$ cat config.mk
export PLATFORM = asap7
export DESIGN_NAME = booth_r4_multiplier
export DESIGN_NICKNAME = d
export VERILOG_FILES = /design/src/rtl/mult_pkg.sv /design/src/rtl/booth_r4_encoder.sv /design/src/rtl/booth_r4_multiplier.sv
export SDC_FILE = /design/constraint.sdc
export NUM_CORES = 1
export LEC_CHECK = 0
export BUFFER_PORTS_ARGS = -buffer_cell BUFx4_ASAP7_75t_R
export CAP_MARGIN = 20
export CORE_AREA = 1 1 23.9 24.1
export CORNER = TC
export DETAILED_ROUTE_END_ITERATION = 8
export DIE_AREA = 0 0 24.9 25.1
export HOLD_SLACK_MARGIN = 5.0
export PLACE_DENSITY = 0.62
export SLEW_MARGIN = 10
export SYNTH_ARGS = -nofsm -noshare
export SYNTH_HDL_FRONTEND = slang
export SYNTH_SLANG_ARGS = --single-unit
$ cat constraint.sdc
# times in ps, capacitances in fF
create_clock -name clk -period 1510 [get_ports clk]
set_clock_uncertainty 15 [all_clocks]
set_input_delay 302 -clock clk [delete_from_list [all_inputs] [get_ports clk]]
set_output_delay 302 -clock clk [all_outputs]
set_load 0.5 [all_outputs]
$ cat src/rtl/mult_pkg.sv
// Shared definitions for the radix-4 Booth multiplier: FSM encoding and partial-product selects.
package mult_pkg;

    localparam logic [1:0] ST_IDLE = 2'b00;
    localparam logic [1:0] ST_EXEC = 2'b01;
    localparam logic [1:0] ST_DONE = 2'b10;

    localparam logic [2:0] PP_ZERO = 3'd0;
    localparam logic [2:0] PP_POS1 = 3'd1;
    localparam logic [2:0] PP_POS2 = 3'd2;
    localparam logic [2:0] PP_NEG1 = 3'd3;
    localparam logic [2:0] PP_NEG2 = 3'd4;

    // Map a Booth digit {q[i+1], q[i], q[i-1]} onto its partial-product multiple.
    function automatic logic [2:0] booth_sel(input logic [2:0] digit);
        logic [2:0] sel;
        sel = PP_ZERO;
        case (digit)
            3'b001, 3'b010: sel = PP_POS1;
            3'b011:         sel = PP_POS2;
            3'b100:         sel = PP_NEG2;
            3'b101, 3'b110: sel = PP_NEG1;
            default:        sel = PP_ZERO;
        endcase
        return sel;
    endfunction

endpackage

$ cat src/rtl/booth_r4_encoder.sv
// Combinational radix-4 Booth encoder: digit x multiplicand -> sign-correct partial product.
module booth_r4_encoder
    import mult_pkg::*;
#(
    parameter int unsigned WIDTH = 32
) (
    input  logic [2:0]       digit,
    input  logic [WIDTH+1:0] mcand,
    output logic [WIDTH+2:0] pp_c
);

    logic [WIDTH+2:0] m1;
    logic [WIDTH+2:0] m2;

    assign m1 = {mcand[WIDTH+1], mcand};
    assign m2 = {mcand, 1'b0};

    always_comb begin
        pp_c = '0;
        case (booth_sel(digit))
            PP_POS1: pp_c = m1;
            PP_POS2: pp_c = m2;
            PP_NEG1: pp_c = (WIDTH+3)'(-m1);
            PP_NEG2: pp_c = (WIDTH+3)'(-m2);
            default: pp_c = '0;
        endcase
    end

endmodule

$ cat src/rtl/booth_r4_multiplier.sv
// Multi-cycle radix-4 Booth multiplier retiring two multiplier bits per cycle,
// with op_start/op_clear/op_done handshake and a busy flag.
module booth_r4_multiplier
    import mult_pkg::*;
#(
    parameter int unsigned WIDTH = 32
) (
    input  logic                 clk,
    input  logic                 reset_n,
    input  logic [WIDTH-1:0]     multiplicand,
    input  logic [WIDTH-1:0]     multiplier,
    input  logic                 signed_mode,
    input  logic                 op_start,
    input  logic                 op_clear,
    output logic [2*WIDTH-1:0]   result,
    output logic                 op_done,
    output logic                 busy
);

    localparam int unsigned EXT_W = WIDTH + 2;
    localparam int unsigned ACC_W = WIDTH + 3;
    localparam int unsigned N_CYC = WIDTH / 2 + 1;
    localparam int unsigned CNT_W = $clog2(N_CYC + 1);

    logic [1:0]           state_q, state_d;
    logic [ACC_W-1:0]     acc_q, acc_d;
    logic [EXT_W-1:0]     q_q, q_d;
    logic                 qm1_q, qm1_d;
    logic [EXT_W-1:0]     mcand_q, mcand_d;
    logic [CNT_W-1:0]     cnt_q, cnt_d;
    logic [2*WIDTH-1:0]   result_d;
    logic                 done_d;
    logic                 busy_d;

    logic [EXT_W-1:0]     ext_a_c;
    logic [EXT_W-1:0]     ext_b_c;
    logic [ACC_W-1:0]     pp_c;
    logic [ACC_W-1:0]     sum_c;
    logic [ACC_W-1:0]     acc_sh_c;
    logic [EXT_W-1:0]     q_sh_c;

    assign ext_a_c = signed_mode ? {{2{multiplicand[WIDTH-1]}}, multiplicand} : {2'b00, multiplicand};
    assign ext_b_c = signed_mode ? {{2{multiplier[WIDTH-1]}}, multiplier} : {2'b00, multiplier};

    booth_r4_encoder #(.WIDTH(WIDTH)) u_encoder (
        .digit (({q_q[1], q_q[0], qm1_q})),
        .mcand (mcand_q),
        .pp_c  (pp_c)
    );

    // One Booth step: accumulate, then arithmetic-shift {acc, q} right by two.
    assign sum_c    = acc_q + pp_c;
    assign acc_sh_c = {{2{sum_c[ACC_W-1]}}, sum_c[ACC_W-1:2]};
    assign q_sh_c   = {sum_c[1:0], q_q[EXT_W-1:2]};

    always_comb begin
        state_d  = state_q;
        acc_d    = acc_q;
        q_d      = q_q;
        qm1_d    = qm1_q;
        mcand_d  = mcand_q;
        cnt_d    = cnt_q;
        result_d = result;
        done_d   = op_done;
        busy_d   = busy;

        case (state_q)
            ST_IDLE: begin
                result_d = '0;
                done_d   = 1'b0;
                busy_d   = 1'b0;
                if (op_start) begin
                    mcand_d = ext_a_c;
                    q_d     = ext_b_c;
                    qm1_d   = 1'b0;
                    acc_d   = '0;
                    cnt_d   = '0;
                    busy_d  = 1'b1;
                    state_d = ST_EXEC;
                end
            end
            ST_EXEC: begin
                acc_d = acc_sh_c;
                q_d   = q_sh_c;
                qm1_d = q_q[1];
                cnt_d = cnt_q + CNT_W'(1);
                if (cnt_q == CNT_W'(N_CYC - 1)) begin
                    // Low 2*WIDTH bits of the full (WIDTH+2)x(WIDTH+2) product.
                    result_d = {acc_sh_c[WIDTH-3:0], q_sh_c};
                    done_d   = 1'b1;
                    busy_d   = 1'b0;
                    state_d  = ST_DONE;
                end
            end
            ST_DONE: begin
                state_d = ST_DONE;
            end
            default: begin
                state_d  = ST_IDLE;
                result_d = '0;
                done_d   = 1'b0;
                busy_d   = 1'b0;
                cnt_d    = '0;
            end
        endcase

        if (op_clear) begin
            state_d  = ST_IDLE;
            result_d = '0;
            done_d   = 1'b0;
            busy_d   = 1'b0;
            cnt_d    = '0;
        end
    end

    always_ff @(posedge clk) begin
        if (!reset_n) begin
            state_q <= ST_IDLE;
            acc_q   <= '0;
            q_q     <= '0;
            qm1_q   <= 1'b0;
            mcand_q <= '0;
            cnt_q   <= '0;
            result  <= '0;
            op_done <= 1'b0;
            busy    <= 1'b0;
        end else begin
            state_q <= state_d;
            acc_q   <= acc_d;
            q_q     <= q_d;
            qm1_q   <= qm1_d;
            mcand_q <= mcand_d;
            cnt_q   <= cnt_d;
            result  <= result_d;
            op_done <= done_d;
            busy    <= busy_d;
        end
    end

endmodule

# --- Word level (Yosys, flattened, before mapping) ---
# Index checks and enable logic that the tools add are counted.
totals:
  regBits: 177
  latch_bits: 0
  ram_bits: 0
  mem_bits_ro: 0
  inputBits: 69
  out_inout_bits: 66
  wordCells: 62
  mem_count: 0
classes:
  n_addsub: 4
  multipliers: 0
  div_mod_pow: 0
  order_cmp: 0
  n_eq_ne: 15
  n_shift: 0
  muxes: 22
  bitwise: 2
  reduce_logical: 10
ops:
  columns: ["cell", "n"]
  rows:
  - ["35-bit one-hot mux with 4 select lines", 1]
  - ["64-bit one-hot mux with 2 select lines", 1]
  - ["34-bit two-way mux", 3]
  - ["35-bit negator", 2]
  - ["35-bit one-hot mux with 2 select lines", 1]
  - ["34-bit one-hot mux with 2 select lines", 1]
  - ["64-bit two-way mux", 1]
  - ["35-bit adder", 1]
  - ["35-bit two-way mux", 1]
  - ["5-bit one-hot mux with 3 select lines", 1]
  - ["3-bit by 2-bit equality test with 1-bit output (second input constant)", 4]
  - ["3-bit equality test (second input constant)", 4]
  - ["3-bit one-hot mux with 4 select lines", 1]
  - ["2-bit AND reduction", 5]
  - ["3-bit by 1-bit equality test with 1-bit output (second input constant)", 2]
  - ["2-bit one-hot mux with 3 select lines", 1]
  - ["2-bit OR reduction", 3]
  - ["5-bit by 1-bit adder with 5-bit output (second input constant)", 1]
  - ["5-bit equality test (second input constant)", 1]
  - ["5-bit two-way mux", 1]
  - ["1-bit two-way mux", 4]
  - ["2-bit two-way mux", 2]
  - ["2-bit inequality test (second input constant)", 2]
  - ["1-bit one-hot mux with 2 select lines", 2]
  - ["other kinds (6)", 7]

# --- Logic depth before layout (Yosys ltp) ---
# Gate-level depths: netlist of the first run.
depth:
  ltp_word: 8
  depth_mapped: 18
  ltp_nobuf: 15

# --- Hierarchy ---
# A second synthesis of the first run with hierarchy kept.
hier_totals:
  cells_unflattened: 1387
  hier_area_um2: 170.280
modules_own_cells:
  columns: ["mod", "n_inst", "cells_per_inst", "area_each_um2", "seq_area_each_um2"]
  rows:
  - ["booth_r4_multiplier", 1, 1137, 143.598, 50.738]
  - ["booth_r4_encoder", 1, 250, 26.681, 0.000]

# --- Worst setup path before layout of the first run ---
# Ideal clock, no wire load.
synth_timing:
  path_type: "register to register"
  from: "register q_q[0]"
  to: "register result[60]"
  setup_ps: 6.4
  t_arrival_ps: 577.2
  t_required_ps: 1488.6
  path_slack_ps: 911.5
  stages_incl_launch_ff: 19
  path_buffers: 4
  synth_period_minus_slack_ps: 598.5
  path_cell_list: "DFFHQNx1 BUFx2 BUFx2 OR3x1 BUFx3 BUFx3 AO21x1 OAI21x1 FAx1 OR3x1 AO31x2 OA211x2 OA21x2 AOI211x1 AO21x1 AO21x1 AO221x1 XNOR2x2 AO32x1"
synth_between:
  elab_chain_len: 8
  elab_cells_between_ends: 17
  classes_between: "add/sub: 1; eq/ne: 10; mux: 4; reduce/logical: 2"
synth_lines:
  columns: ["item", "line_no", "rtl"]
  rows:
  - ["start, declared", "booth_r4_multiplier.sv:27", "logic [EXT_W-1:0] q_q, q_d;"]
  - ["start signal, assigned", "booth_r4_multiplier.sv:130", "q_q <= q_d;"]
  - ["3-bit equality test (tied with other cells)", "mult_pkg.sv:18", "case (digit)"]
  - ["2-bit OR reduction", "mult_pkg.sv:18", null]
  - ["3-bit one-hot mux with 4 select lines (*)", "mult_pkg.sv:18", null]
  - ["3-bit equality test (tied with other cells)", "booth_r4_encoder.sv:20", "case (booth_sel(digit))"]
  - ["35-bit one-hot mux with 4 select lines (*)", "booth_r4_encoder.sv:20", null]
  - ["35-bit adder (*)", "booth_r4_multiplier.sv:52", "assign sum_c = acc_q + pp_c;"]
  - ["64-bit two-way mux (*)", "booth_r4_multiplier.sv:87", "if (cnt_q == CNT_W'(N_CYC - 1)) begin"]
  - ["64-bit one-hot mux with 2 select lines (*)", "booth_r4_multiplier.sv:67", "case (state_q)"]
  - ["end signal, assigned", "booth_r4_multiplier.sv:134", "result <= result_d;"]
  - ["end, declared", "booth_r4_multiplier.sv:15", "output logic [2*WIDTH-1:0] result,"]
# Every way passes the cells marked *; elsewhere a longest branch is shown, timed or not. The select of a mux whose other input is x is not followed.
# A chain may end at the register's enable or synchronous reset.

# --- Worst setup path in the final report of the first run ---
layout_timing:
  from: "register mcand_q[0]"
  to: "register acc_q[25]"
layout_between:
  elab_chain_len: 4
  elab_cells_between_ends: 5
  classes_between: "add/sub: 3; mux: 2"
layout_lines:
  columns: ["item", "line_no", "rtl"]
  rows:
  - ["start, declared", "booth_r4_multiplier.sv:29", "logic [EXT_W-1:0] mcand_q, mcand_d;"]
  - ["start signal, assigned", "booth_r4_multiplier.sv:132", "mcand_q <= mcand_d;"]
  - ["35-bit negator, on equally long branches", "booth_r4_encoder.sv:23, booth_r4_encoder.sv:24", null]
  - ["35-bit one-hot mux with 4 select lines (*)", "booth_r4_encoder.sv:20", null]
  - ["35-bit adder (*)", "booth_r4_multiplier.sv:52", null]
  - ["35-bit one-hot mux with 2 select lines (*)", "booth_r4_multiplier.sv:67", null]
  - ["end signal, assigned", "booth_r4_multiplier.sv:119", "acc_q <= '0;"]
  - ["end signal, assigned", "booth_r4_multiplier.sv:129", "acc_q <= acc_d;"]
  - ["end, declared", "booth_r4_multiplier.sv:26", "logic [ACC_W-1:0] acc_q, acc_d;"]
# Every way passes the cells marked *; elsewhere a longest branch is shown, timed or not.

==> results of run 1 <==
## metrics by stage
| stage | instances | hold slack, ps |
|---|---|---|
| 2_1_floorplan | 1446 | 47.3 |
| 3_3_place_gp | 1653 | 49.7 |
| 3_5_place_dp | 1653 | 49.3 |
| 4_1_cts | 1685 | 49.8 |
| 5_1_grt | 1685 | 51.4 |
| 6_report | 1685 | 47.8 |
## metal layers
layer	track usage	vias to the layer above
M7	0	-
M1	-	5284
M3	0.155	814
M6	0	0
M2	0.222	7767
M5	0.0138	0
M4	0.0228	67
## Yosys cell counts (all sizes together), types with 46 or more instances
cell | count | share of area
XNOR2 | 57 | 0.050
NAND2 | 95 | 0.046
INV | 129 | 0.031
BUF | 107 | 0.044
OA21 | 53 | 0.030
OR3 | 66 | 0.032
DFFHQN | 174 | 0.28
OAI22 | 46 | 0.037
AO21 | 65 | 0.031
AND3 | 62 | 0.030
NOR2 | 54 | 0.026
OA211 | 109 | 0.070
AND2 | 112 | 0.054
## logic make-up (layout without fill, tap and decap cells)
kind of cell | Yosys count | in the layout | synth area share
AND/OR/NAND/NOR | 496 | 496 | 0.250
adder cells (fa/ha/maj) | 25 | 25 | 0.0184
XOR/XNOR | 78 | 78 | 0.0689
AO/OA/AOI/OAI | 437 | 437 | 0.308
buffers and inverters | 236 | 305 | 0.0753
flip-flops | 174 | 174 | 0.279
## registers in the layout, summed over array words and instances, names as in the netlist
name / flops
acc_q: 33
busy: 1
cnt_q: 5
mcand_q: 33
op_done: 1
q_q: 34
qm1_q: 1
result: 64
state_q: 2
## area by class of cell
cell class / instances / area (um^2) / share of cell area
multi-input combinational: 1036 / 117 / 0.580
sequential: 174 / 50.7 / 0.251
timing repair buffer: 144 / 14.6 / 0.0719
clock buffer: 21 / 6.37 / 0.0315
inverter: 129 / 5.66 / 0.0280
tap: 170 / 4.96 / 0.0245
clock inverter: 11 / 2.64 / 0.0130
## worst max path at each step
stage / startpoint / endpoint / slack, ps
after global placement: mcand_q[0]$_SDFFE_PN0P_ / result[59]$_SDFFE_PP0P_ / 828
after detailed placement: mcand_q[0]$_SDFFE_PN0P_ / result[59]$_SDFFE_PP0P_ / 824
final: mcand_q[0]$_SDFFE_PN0P_ / acc_q[25]$_SDFFE_PN0P_ / 811
after floorplan: q_q[0]$_SDFFE_PN0P_ / result[60]$_SDFFE_PP0P_ / 911
after CTS: mcand_q[0]$_SDFFE_PN0P_ / acc_q[25]$_SDFFE_PN0P_ / 822
after global routing: mcand_q[0]$_SDFFE_PN0P_ / acc_q[25]$_SDFFE_PN0P_ / 798
## critical path, stage by stage (launching register included)
cell and delay (ps):
DFFHQNx1 105, AND4x2 102, AND3x4 65, AND3x1 34, XNOR2x2 36, AOI221x1 33, XNOR2x2 54, OR4x1 50
OR2x2 27, OA22x2 25, OA211x2 35, XOR2x2 35, AO32x1 26, AND2x4 21
## where the power goes
group	switching, mW	leakage, nW	internal (mW)
logic	0.0500	138	0.0414
registers	0.00850	38.7	0.144
clock network	0.0707	12.2	0.0968
total	0.129	189	0.282
==> results.txt, run 1 <==
Status: finished, final reports clean
H-tree depth: 4
Mapped Area: 182 um^2
CTS tree: done
Sink Count: 174
Fillers: 2,416
Hold_buf cts: 0
Bufs on Longest Clock Path: 2
Fmax: 1430 MHz
Hold Startpoint: q_q[33]$_SDFFE_PN0P_
Area after DPL: 193 um^2
Die extent in y: 25.1 um
PD cells: 2030 nW/um^2
Place WS: 824 ps
Worst path required time: 1558 ps
DR vias: 13,900
Max Fanout on Critical Path: 24
Syn. warnings: 1
CTS Buf Count: 17
Die area: 625 um^2
FF-to-FF path depth: 13
DR vias/cell: 8.27
Remaining Overflow, GRT: 0
RSZ-0062 raised after global routing: false
Drt total wl: 4.46 mm
Hold EP: result[31]$_SDFFE_PP0P_
N_diodes: 0
Number of cell rows: 85
Hold path depth: 2
Post-synth ARST share: 0
Die W: 24.9 um
IO Port Bufs: 134
Syn nets: 1,516
Register area share after synthesis: 0.279
Detailed Place HPWL: 3.21 mm
M3 WL: 2.00 mm
Leakage power total: 189 nW
Final min period: 699 ps
Routed WL per cell: 2.65 um
CTS resizes: 0
Worst skew pair latency: 92 ps
RePlAce Congestion: 0.610
NumNets Final: 1,572
VDD IR max: 1100 uV
Leading register cell type out of synthesis: DFFHQNx1
Final Cycle Share: 0.463
Io pins: 135
CP arrival: 747 ps
Yosys reg bits: 174
Hold crit path type: reg2reg
Setup TNS: 0 ps
Starting Density: 0.347
R2R setup slack: 811 ps
DRC: 0
Final hold viol count: 0
CTS Root Cell: BUFx8
Post-synthesis cell type count: 44
Synthesis-to-layout area growth: 11.3%
Most frequent cells in the layout: DFFHQNx1, BUFx4, INVx1, AND2x2, OA211x2
Critical Path Start Type: flip-flop
CP Class: reg2reg
Final Total Pwr: 0.411 mW
Fraction of layout cells with a size suffix above 1: 0.413
Average size of a mapped cell: 0.126 um^2
Top sig layer: M5
Endpoint class of the critical path: flip-flop
Number of global-route vias before repair: 12,100
WL M4: 428 um
Setup Fix Bufs, Post-CTS: 0
Largest net degree at the start of global routing: 74
Clock slew at reported path FFs: 15 ps
Synthesized netlist cell count: 1,446
Post-route ant nets: 0
DRT Pass-1 Iters: 6
Measured slew at the worst slew-check pin: 255 ps
Max Cap Violations: 0
Global-route wire length before repair: 6.77 mm
# setup viols final: 0
Most common cell after layout, fill and taps aside: DFFHQNx1
Core Region: 524 um^2
R2r startpoint: mcand_q[0]$_SDFFE_PN0P_
Slew HR: 0.203
M2 wire length: 1.96 mm
Core Util, Final: 0.386
Reg2Reg Capture Point: acc_q[25]$_SDFFE_PN0P_
Drt initial violations: 332
Final setup margin: 811 ps
GRT Util Overall: 0.0847
Final slew viol count: 0
Fin area: 202 um^2
Note: power is estimated with default switching activity, not from simulation.
==> run 2: changes to the inputs <==
- PLACE_DENSITY: 0.62 -> 0.63
- clock period: 1510 -> 605 ps (I/O delays scaled with it)
==> results.txt, run 2 (synthesized netlist as in run 1, its figures left out) <==
DR vias/cell: 8.14
Fmax: 1690 MHz
N_diodes: 0
Final min period: 592 ps
Setup TNS: 0 ps
CTS tree: done
Largest Register: result
Slowest CP cell: DFFHQNx1
Global-route wire length before repair: 6.83 mm
Hold_buf cts: 0
Layout Cells excl Fill: 1,735
NumNets Final: 1,622
Number of cell rows: 85
Drt initial violations: 320
Hold crit path type: reg2reg
Final Total Pwr: 1.03 mW
Critical path buffers and inverters: 1
Bufs on Longest Clock Path: 2
Max Fanout on Critical Path: 25
Most common cell after layout, fill and taps aside: DFFHQNx1
GRT Util Overall: 0.0846
Top Family by Delay on Critical Path: compound AO/OA/AOI/OAI gates
Starting Density: 0.347
Multi-input combinational cell area: 118 um^2
RSZ-0062 raised after global routing: false
CP arrival: 642 ps
Fillers: 2,505
CTS Root Cell: BUFx8
Crit path depth: 14
Remaining Overflow, GRT: 0
Post-route ant nets: 0
CTS Buf Count: 17
Critical Path End: acc_q[25]$_SDFFE_PN0P_
Synthesis-to-layout area growth: 14.2%
Drt total wl: 4.44 mm
Detailed Place HPWL: 3.27 mm
CP Cell Sequence: BUFx10 > XOR2x2 > NAND2x1 > AO21x1 > OA211x2 > XNOR2x2 > OR4x1 > OA211x2 > OA211x2 > OA21x2 > OA211x2 > XOR2x2 > AO32x1 > AND2x4
Number of global-route vias before repair: 12,500
Regs by FF count: result: 64 flops, q_q: 34 flops
Hold path depth: 1
R2r startpoint: q_q[0]$_SDFFE_PN0P_
DRT Pass-1 Iters: 6
Sink Count: 174
Placed insts: 1,696
Die area: 625 um^2
Die extent in y: 25.1 um
Routed WL per cell: 2.56 um
Final Cycle Share: 0.979
# setup viols final: 0
Worst setup path startpoint: q_q[0]$_SDFFE_PN0P_
H-tree depth: 4
PD cells: 4950 nW/um^2
Worst skew pair latency: 82 ps
Endpoint class of the critical path: flip-flop
DRC: 0
DR vias: 14,100
Leakage power total: 197 nW
Clock slew at reported path FFs: 16 ps
Final hold viol count: 0
Final slew viol count: 0
Register area: 50.7 um^2
RePlAce Congestion: 0.618
Largest stage delay, worst path: 62 ps
Critical Path Start Type: flip-flop
Status: finished, final reports clean
Max Cap Violations: 0
Largest net degree at the start of global routing: 78
Measured slew at the worst slew-check pin: 294 ps
Most frequent cells in the layout: DFFHQNx1, BUFx4, INVx1, AND2x2, OA211x2
Reg2Reg Capture Point: acc_q[25]$_SDFFE_PN0P_
IO Port Bufs: 134
Crit-path most repeated cell: OA211x2
Number of flip-flops in the largest register: 64
Core Region: 524 um^2
Fraction of layout cells with a size suffix above 1: 0.433
FF-to-FF path depth: 14
Worst path required time: 655 ps
R2R setup slack: 13 ps
Io pins: 135
Slew HR: 0.0815
VDD IR max: 1780 uV
CP Class: reg2reg
Die W: 24.9 um
## run 2: power breakdown
part	total (mW)	switching (mW)	internal, mW
Sequential	0.374	0.0155	0.359
Combinational	0.247	0.133	0.114
Clock	0.407	0.182	0.226
## run 2: area by class of cell
| cell class | count | share of cell area |
|---|---|---|
| repair buffers | 194 | 0.0937 |
| flip-flops and latches | 174 | 0.244 |
| clock inverters | 13 | 0.0164 |
| clock buffers | 19 | 0.0282 |
| multi-input cells | 1036 | 0.566 |
| inverters | 129 | 0.0272 |
| well taps | 170 | 0.0239 |
## run 2: what timing repair did
| item | in CTS | in global routing |
|---|---|---|
| endpoints found under the setup margin | 0 | 7 |
| gates resized for setup | 0 | 2 |
| setup buffers | 0 | 7 |
## run 2: worst min-delay path by stage
stage                            to                 start  slack, ps
3_5_place_dp   q_q[24]$_SDFFE_PN0P_  q_q[24]$_SDFFE_PN0P_         49
4_1_cts        q_q[20]$_SDFFE_PN0P_  q_q[20]$_SDFFE_PN0P_         50
5_1_grt        q_q[26]$_SDFFE_PN0P_  q_q[26]$_SDFFE_PN0P_         52
3_3_place_gp    q_q[7]$_SDFFE_PN0P_   q_q[7]$_SDFFE_PN0P_         49
2_1_floorplan  q_q[10]$_SDFFE_PN0P_  q_q[10]$_SDFFE_PN0P_         47
6_report       q_q[15]$_SDFFE_PN0P_  q_q[15]$_SDFFE_PN0P_         49
## run 2: metrics by stage
| stage | worst slack, ps | util | cell area, um^2 | hold slack, ps |
|---|---|---|---|---|
| CTS | 8.44 | 0.394 | 207 | 49.9 |
| finish | 12.6 | 0.396 | 208 | 49.4 |
| global route | 0.460 | 0.396 | 208 | 52.4 |
| floorplan | 6.47 | - | 182 | 47.3 |
| detailed placement | 15.0 | 0.377 | 198 | 49.3 |
| global placement | 19.3 | 0.377 | 198 | 49.2 |
## run 2: routing by layer
layer  vias up  wire length (um)  global-route usage
M7           -                 0                   0
M6           0                 0                   0
M5           0                64              0.0134
M4          77               455              0.0254
M3         874              2040               0.158
M2        7795              1890               0.217
M1        5383                 -                   -
